### src/rtl/uart_tx_arb.sv
// Round-robin arbiter sharing the UART TX byte channel between two requesters,
// with a one-entry registered output stage. Define UART_ARB_LOCK_EN for packet lock.
module uart_tx_arb #(
  parameter int unsigned MAX_BURST = 16
) (
  input  logic       clk,
  input  logic       rstn,
  input  logic       req0_valid,
  input  logic [7:0] req0_data,
  input  logic       req0_last,
  output logic       req0_ready,
  input  logic       req1_valid,
  input  logic [7:0] req1_data,
  input  logic       req1_last,
  output logic       req1_ready,
  output logic       tx_valid,
  output logic [7:0] tx_data,
  input  logic       tx_ready,
  output logic       grant_vld,
  output logic       grant_id
);

  localparam int unsigned CNT_W = $clog2(MAX_BURST + 1);

  typedef enum logic {
    IDLE  = 1'b0,
    GRANT = 1'b1
  } state_t;

  state_t           state_q, state_d;
  logic             grant_id_q, grant_id_d;
  logic             last_owner_q, last_owner_d;
  logic [CNT_W-1:0] burst_cnt_q, burst_cnt_d;
  logic             tx_valid_q;
  logic [7:0]       tx_data_q;

  logic       slot_free;
  logic       gnt_valid;
  logic [7:0] gnt_data;
  logic       gnt_last;
  logic       accept;
  logic       burst_hit;
  logic       release_now;

  // The output register can take a byte if it is empty or draining this cycle.
  assign slot_free = !tx_valid_q || tx_ready;
  assign gnt_valid = grant_id_q ? req1_valid : req0_valid;
  assign gnt_data  = grant_id_q ? req1_data  : req0_data;
  assign gnt_last  = grant_id_q ? req1_last  : req0_last;
  assign accept    = (state_q == GRANT) && gnt_valid && slot_free;
  assign burst_hit = (burst_cnt_q == CNT_W'(MAX_BURST - 1));

`ifdef UART_ARB_LOCK_EN
  assign release_now = accept && (gnt_last || burst_hit);
`else
  // Byte-level round robin: every accepted byte ends the grant.
  assign release_now = accept;
  logic unused_lock;
  assign unused_lock = gnt_last ^ burst_hit;
`endif

  // NOTE: every variable gets a default before the case so no latch is inferred.
  always_comb begin
    state_d      = state_q;
    grant_id_d   = grant_id_q;
    last_owner_d = last_owner_q;
    burst_cnt_d  = burst_cnt_q;
    case (state_q)
      IDLE: begin
        if (req0_valid || req1_valid) begin
          state_d     = GRANT;
          burst_cnt_d = '0;
          if (req0_valid && req1_valid) grant_id_d = !last_owner_q;
          else                          grant_id_d = req1_valid;
        end
      end
      GRANT: begin
        if (accept) burst_cnt_d = burst_cnt_q + CNT_W'(1);
        if (release_now) begin
          state_d      = IDLE;
          last_owner_d = grant_id_q;
        end
      end
      default: state_d = IDLE;
    endcase
  end

  // NOTE: sequential state uses non-blocking assignments so all registers
  // update together from the same pre-edge values.
  always_ff @(posedge clk or negedge rstn) begin
    if (!rstn) begin
      state_q      <= IDLE;
      grant_id_q   <= 1'b0;
      last_owner_q <= 1'b1;
      burst_cnt_q  <= '0;
    end else begin
      state_q      <= state_d;
      grant_id_q   <= grant_id_d;
      last_owner_q <= last_owner_d;
      burst_cnt_q  <= burst_cnt_d;
    end
  end

  // A new byte and a drain in the same cycle keep tx_valid high.
  always_ff @(posedge clk or negedge rstn) begin
    if (!rstn) begin
      tx_valid_q <= 1'b0;
      tx_data_q  <= 8'h00;
    end else if (accept) begin
      tx_valid_q <= 1'b1;
      tx_data_q  <= gnt_data;
    end else if (tx_ready) begin
      tx_valid_q <= 1'b0;
    end
  end

  assign grant_vld  = (state_q == GRANT);
  assign grant_id   = grant_id_q;
  assign req0_ready = grant_vld && !grant_id_q && slot_free;
  assign req1_ready = grant_vld &&  grant_id_q && slot_free;
  assign tx_valid   = tx_valid_q;
  assign tx_data    = tx_data_q;

endmodule

### config.mk
export PLATFORM = asap7
export DESIGN_NAME = uart_tx_arb
export DESIGN_NICKNAME = d
export VERILOG_FILES = /design/src/rtl/uart_tx_arb.sv
export SDC_FILE = /design/constraint.sdc
export NUM_CORES = 1
export LEC_CHECK = 0
export ABC_AREA = 0
export BUFFER_PORTS_ARGS = -buffer_cell BUFx2_ASAP7_75t_R
export CORE_AREA = 1 1 6 6.2
export CORNER = BC
export DETAILED_ROUTE_END_ITERATION = 8
export DIE_AREA = 0 0 7 7.2
export PLACE_DENSITY = 0.83
export SLEW_MARGIN = 10
export SYNTH_ARGS = -nofsm -noshare
export SYNTH_HDL_FRONTEND = slang
export SYNTH_SLANG_ARGS = --single-unit
### constraint.sdc
# times in ps, capacitances in fF
create_clock -name clk -period 140 [get_ports clk]
set_clock_uncertainty 5 [all_clocks]
set_input_delay 7 -clock clk [delete_from_list [all_inputs] [get_ports clk]]
set_output_delay 7 -clock clk [all_outputs]
set_load 0.5 [all_outputs]
==> results of run 1 <==
[area by class of cell]
| cell class | count | area share (%) |
|---|---|---|
| timing repair buffer | 57 | 28.4 |
| clock buffer | 3 | 1.36 |
| inverter | 12 | 3.27 |
| multi-input combinational | 48 | 28.8 |
| tie | 12 | 3.27 |
| sequential | 12 | 28.3 |
| tap | 36 | 6.54 |
[placed cells by master, fill, tap and decap left out]
cell                     instances
AO21x1_ASAP7_75t_R              17
OR3x1_ASAP7_75t_R                1
INVx1_ASAP7_75t_R               12
AOI21x1_ASAP7_75t_R              1
BUFx2_ASAP7_75t_R               48
AND2x4_ASAP7_75t_R               2
NOR2x1_ASAP7_75t_R               2
AO21x2_ASAP7_75t_R               1
OA21x2_ASAP7_75t_R               8
NAND2x1_ASAP7_75t_R              2
BUFx3_ASAP7_75t_R                8
AND2x2_ASAP7_75t_R              10
AO32x1_ASAP7_75t_R               1
DFFASRHQNx1_ASAP7_75t_R         12
NAND2x2_ASAP7_75t_R              2
BUFx6f_ASAP7_75t_R               4
TIEHIx1_ASAP7_75t_R             12
AND3x1_ASAP7_75t_R               1
[power by group through the flow]
stage / Sequential, mW / Combinational [mW] / Clock (mW)
detailed placement: 0.272 / 0.537 / 0
global route: 0.271 / 0.661 / 0.0729
CTS: 0.268 / 0.611 / 0.0696
floorplan: 0.270 / 0.378 / 0
finish: 0.268 / 0.631 / 0.0691
global placement: 0.270 / 0.530 / 0
[worst max-delay path: stages, from the launching register on]
cell and delay, ps:
DFFASRHQNx1_ASAP7_75t_R 46, NOR2x1_ASAP7_75t_R 14, NOR2x1_ASAP7_75t_R 13, BUFx6f_ASAP7_75t_R 16, AND2x4_ASAP7_75t_R 13, BUFx3_ASAP7_75t_R 11
[Yosys cell counts, drive strengths merged]
library cell,number,area share [%]
DFFASRHQN,12,46
NOR2,2,1.8
AND2,12,11
AO32,1,1.2
BUF,4,3.7
AOI21,1,1.2
NAND2,3,3.3
INV,12,5.3
TIEHI,1,0.45
OR3,1,0.89
AO21,18,16
AND3,1,0.89
OA21,8,8.3
[cells by family (layout without fill, tap and decap cells)]
group,Yosys count,after routing
AOI/OAI and AO/OA,28,28
buffers and inverters,16,72
DFF,12,12
other,1,12
and+or+nand+nor,19,20
[metrics by stage]
stage	worst slack, ps	util [%]	power (mW)	cell area [um2]
5_1_grt	-18.9	66.5	1.01	16.1
4_1_cts	-13.9	65.6	0.948	15.8
2_1_floorplan	-10.1	-	0.648	10.3
3_3_place_gp	-8.16	58.3	0.800	14.1
3_5_place_dp	-12.0	58.3	0.808	14.1
6_report	-14.7	66.5	0.968	16.1
[final timing paths]
check	start	end	cells after the start
worst max-delay path	tx_valid	req0_ready	5
worst min-delay path	tx_ready	tx_valid	4
worst max register to register	grant_id	tx_data[4]	5
worst min register to register	last_owner_q	last_owner_q	1
max in group asynchronous	rstn	last_owner_q	4
min in group asynchronous	rstn	tx_data[0]	4
[repair_timing]
item	4_1_cts	5_1_grt
gates resized for setup	7	4
hold endpoints to repair	23	0
setup endpoints to repair	13	14
pin swaps	2	10
setup buffers	2	0
cloned	1	1
hold buffers	14	0
[per-layer routing]
layer / routed length [um] / track usage [%] / share of wire [%] / vias up
M3: 127 / 14.7 / 52 / 72
M7: 0 / 0 / 0 / -
M4: 27 / 2.38 / 11 / 24
M5: 15 / 2.76 / 6.1 / 0
M1: - / - / - / 368
M6: 0 / 0 / 0 / 0
M2: 74 / 11.9 / 30 / 470
[state kept, by name (all words and copies together) (netlist names)]
name          flops
tx_valid          1
grant_id          1
last_owner_q      1
grant_vld         1
tx_data           8
==> implementation parameters, run 1 <==
Parameter                              Value

Power
  Lkg Pwr    8.34 nW
  Fraction of power spent switching nets    33.7%
  Areal power density over the cells    60300 nW/um2
  Sequential Power Share    27.6%
  Combinational fraction of design power    65.2%
  Max VDD drop    23.7 mV
  Clock network fraction of total power    7.1%
  P_int    0.642 mW
  Switching component of the power    0.326 mW

STA
  Number of endpoints failing setup at the final stage    13
  Timing-limited maximum frequency    6460 MHz
  Final hold violations    0
  Min setup slack post-route    -14.7 ps
  Post-route clock period utilization    111%
  Setup repair after global routing missed its margin    yes
  Final Max Slew Viols    0
  Fin crit period    155 ps
  Hold Slack    4.93 ps
  Worst-margin pin slew    39.6 ps
  Slew HR    87.6%
  Sum of negative setup slack    -144 ps

Logic synthesis
  Post-synthesis instance total    76
  Synthesized-area fraction occupied by ao, oa, aoi and oai cells    26.7%
  Average cell area after synthesis    0.129 um2
  Largest family of logic cells by synthesized area    compound AO/OA/AOI/OAI gates
  Netlist cell types    15
  Combined area of all synthesized cells    9.83 um2
  XOR/XNOR share of the synthesized area    0%
  Post-synthesis share of cell area spent on and, or, nand and nor gates    17.5%
  Post-synthesis sequential area ratio    46.3%
  Post-synthesis sequential element count    12
  Count of yosys warnings during synthesis    1
  Post-synthesis adder-cell area fraction    0%

Critical path
  Startpoint type of the worst setup path    register
  Setup slack on the worst flop-to-flop path    -13 ps
  Worst Path Class, Setup    reg -> out
  Arr. time, crit path    143 ps
  Crit path max fanout    3
  Nature of the critical path endpoint    output port
  Worst EP required    128 ps

Floorplan
  Die X    7 um
  I/O Pins    36
  Die height    7.20 um
  Core outline area    24.1 um2
  Die Outline Area    50.4 um2
  Effective utilization at floorplan    40.7%
  Core Rows    18

Cells and area
  Area Overhead vs Synth    63.4%
  Area occupied by multi-input gates    4.62 um2
  Count of placed standard cells in the final layout, fillers left out    180
  Proportion of layout cells with a drive suffix above 1    57.6%
  Layout filler cell count    132
  Final #Nets    169
  # diodes    0
  FF+latch area    4.55 um2

Drt
  Routed via count    934
  DRT antenna net count    0
  DRC    0
  Final WL    244 um
  Drt initial violations    14
  Iteration count of the initial detailed-routing pass    2
  Routed length per instance    1.36 um
  Via-to-Cell Ratio    5.19

Placement
  Number of port buffers    33
  Placer Congestion    0.472
  Final HPWL from detailed placement    177 um
  Placed Cells incl. Taps    159

GRT
  Global-route wire length before repair    412 um
  Pin count of the biggest net entering global routing    13
  Number of global-route vias before repair    999
  Overall routing resource usage    6.53%
  Total overflow reported by the global router    0

Clocking
  CTS max path bufs    2
  Clock tree from TritonCTS    done
  Number of buffers created by CTS    3
  Num Clock Sinks    12
  Clock H-tree levels    1
  Clock tree root driver cell    BUFx2_ASAP7_75t_R
  Clock edge transition at the registers on the reported setup and hold paths    15 ps
  Insertion delay of the later-clocked pin in the worst-skew pair    30 ps

Min path
  Class of the tightest hold or removal check    in -> reg

Outcome
  Outcome    finished with violations
  Failing checks    negative setup slack

Flow run
  Total of max-cap violations    0
Note: power is estimated with default switching activity, not from simulation.
==> run 2, diff against run 1 <==
- GPL_TIMING_DRIVEN: unset -> 0
- SETUP_SLACK_MARGIN: unset -> 5.0
==> implementation parameters, run 2 (synthesized netlist as in run 1, its figures left out) <==
Parameter                              Value

Outcome
  Outcome    finished with violations
  Failing checks    negative setup slack

Drt
  DRC    0 (unchanged)
  Via-to-Cell Ratio    5.12 (-1.4%)
  Iteration count of the initial detailed-routing pass    2 (unchanged)
  Final WL    259 um (+6.1%)
  Routed length per instance    1.43 um (+5.6%)
  Routed via count    926 (-0.86%)
  Sum of M3 wire segment lengths after detailed routing    128 um (+0.79%)
  DRT M2 WL    81 um (+9.5%)
  Drt initial violations    29 (+15)
  Routed wl M4    27 um (unchanged)
  DRT antenna net count    0 (unchanged)

STA
  Slew HR    87.2% (-0.46 points)
  Final hold violations    0 (unchanged)
  Timing-limited maximum frequency    6410 MHz (-0.82%)
  Post-route clock period utilization    111% (+0.91 points)
  Worst-margin pin slew    41.1 ps (+1.48 ps)
  Setup repair after global routing missed its margin    yes
  Fin crit period    156 ps (+1.28 ps)
  Final Max Slew Viols    0 (unchanged)
  Sum of negative setup slack    -177 ps (-33.0 ps)
  Number of endpoints failing setup at the final stage    12 (-1)
  Min setup slack post-route    -16.0 ps (-1.28 ps)

Cells and area
  Area Overhead vs Synth    64.1%
  # diodes    0 (unchanged)
  Final #Nets    169 (unchanged)
  Flip-flop count of the largest register, all copies and words added    8 (unchanged)
  Most common cell after layout, fill and taps aside    BUFx2_ASAP7_75t_R
  Commonest cells after routing, fill and taps aside    BUFx2_ASAP7_75t_R, AO21x1_ASAP7_75t_R, INVx1_ASAP7_75t_R, DFFASRHQNx1_ASAP7_75t_R, TIEHIx1_ASAP7_75t_R
  Proportion of layout cells with a drive suffix above 1    57.2% (-0.40 points)

Power
  Max VDD drop    24.5 mV (+3.2%)
  Areal power density over the cells    61600 nW/um2 (+2.3%)
  Lkg Pwr    8.39 nW (+0.50%)

Min path
  Destination of the worst hold path    tx_valid
  Class of the tightest hold or removal check    in -> reg
  Startpoint of the worst hold path    tx_ready
  Worst Hold Depth    4 (unchanged)

GRT
  Pin count of the biggest net entering global routing    13 (unchanged)
  Number of global-route vias before repair    937 (-6.2%)
  Total overflow reported by the global router    0 (unchanged)
  Overall routing resource usage    6.82% (+0.29 points)
  Global-route wire length before repair    415 um (+0.73%)

Critical path
  Worst EP required    153 ps (+24 ps)
  Arr. time, crit path    169 ps (+26 ps)
  Worst reg2reg startpoint    tx_valid
  RR Endpoint    tx_data[1]
  Crit path max fanout    7 (+4)
  Setup slack on the worst flop-to-flop path    -16 ps (-3 ps)
  Worst Path Class, Setup    reg -> reg
  Logic depth of the worst register-to-register path    6 (+1)
  Startpoint type of the worst setup path    register
  Nature of the critical path endpoint    register

Floorplan
  Core outline area    24.1 um2 (unchanged)
  Die X    7 um (unchanged)
  Core Rows    18 (unchanged)
  Die height    7.20 um (unchanged)
  I/O Pins    36 (unchanged)
  Die Outline Area    50.4 um2 (unchanged)
  Effective utilization at floorplan    40.7% (unchanged)

Placement
  Number of port buffers    33 (unchanged)
  Dpl ws    -18.0 ps (-5.99 ps)
  Final HPWL from detailed placement    174 um (-1.4%)
  Placer Congestion    0.486 (+2.9%)

Clocking
  Clock H-tree levels    1 (unchanged)
  Clock tree root driver cell    BUFx2_ASAP7_75t_R
  Num Clock Sinks    12 (unchanged)
  Number of buffers created by CTS    3 (unchanged)
  Clock edge transition at the registers on the reported setup and hold paths    16 ps (about the same)
  Insertion delay of the later-clocked pin in the worst-skew pair    30 ps (about the same)
  CTS max path bufs    2 (unchanged)
  Clock tree from TritonCTS    done

Flow run
  Total of max-cap violations    0 (unchanged)
## run 2: changes by cell type in the layout (fill, tap and decap cells not counted), sizes merged
cell / previous run / this run
BUF: 60 / 61
## run 2: through the flow
| stage | utilization, % | cell area, um2 | total power [mW] | instances | hold slack (ps) |
|---|---|---|---|---|---|
| floorplan | - | 10.3 | 0.648 | 87 | -23.8 |
| global placement | 57.0 | 13.8 | 0.772 | 156 | 6.27 |
| detailed placement | 57.0 | 13.8 | 0.780 | 156 | 6.21 |
| CTS | 66.8 | 16.1 | 0.991 | 181 | 3.39 |
| global route | 66.8 | 16.1 | 1.03 | 181 | 0.930 |
| finish | 66.8 | 16.1 | 0.994 | 181 | 1.62 |
## run 2: area by class of cell
cell class,count,area [um2]
Multi-Input combinational cell,48,4.61
Inverter,12,0.525
Fill cell,112,8.02
Buffer,4,0.510
Tie cell,12,0.525
Sequential cell,12,4.55
Clock buffer,4,0.394
Timing Repair Buffer,53,3.97
Tap cell,36,1.05
## run 2: critical path, stage by stage, from the launching register on
cell	delay (ps)
DFFASRHQNx1_ASAP7_75t_R	45
NOR2x1_ASAP7_75t_R	15
NOR2x1_ASAP7_75t_R	13
BUFx6f_ASAP7_75t_R	16
BUFx3_ASAP7_75t_R	17
AO21x1_ASAP7_75t_R	15
OA21x2_ASAP7_75t_R	16
## run 2: worst max-delay path by stage
stage / cells after the start / slack, ps / startpoint / end
5_1_grt: 5 / -22 / tx_valid / req1_ready
6_report: 6 / -16 / tx_valid / tx_data[1]
4_1_cts: 5 / -16 / tx_valid / req0_ready
2_1_floorplan: 5 / -10 / grant_id / tx_data[0]
3_5_place_dp: 5 / -18 / grant_id / tx_data[4]
3_3_place_gp: 5 / -16 / grant_id / tx_data[6]
## run 2: repair_timing
action,in CTS,in global routing
gates resized for setup,9,0
endpoints found under the hold margin,23,0
endpoints found under the setup margin,13,14
gates cloned,2,0
hold buffers,14,0
setup buffers,5,1
pin swaps,3,2
## run 2: where the power goes
group	total [mW]	internal [mW]	switching, mW
logic	0.620	0.364	0.257
clock network	0.104	0.0607	0.0433
registers	0.270	0.236	0.0339
## run 2: per-layer routing
metal / vias up / part of all wire (%) / track usage (%)
M7: - / 0 / 0
M6: 0 / 0 / 0
M5: 0 / 8.9 / 4.31
M4: 24 / 10 / 2.38
M3: 71 / 49 / 13.9
M2: 462 / 31 / 13.0
M1: 369 / - / -
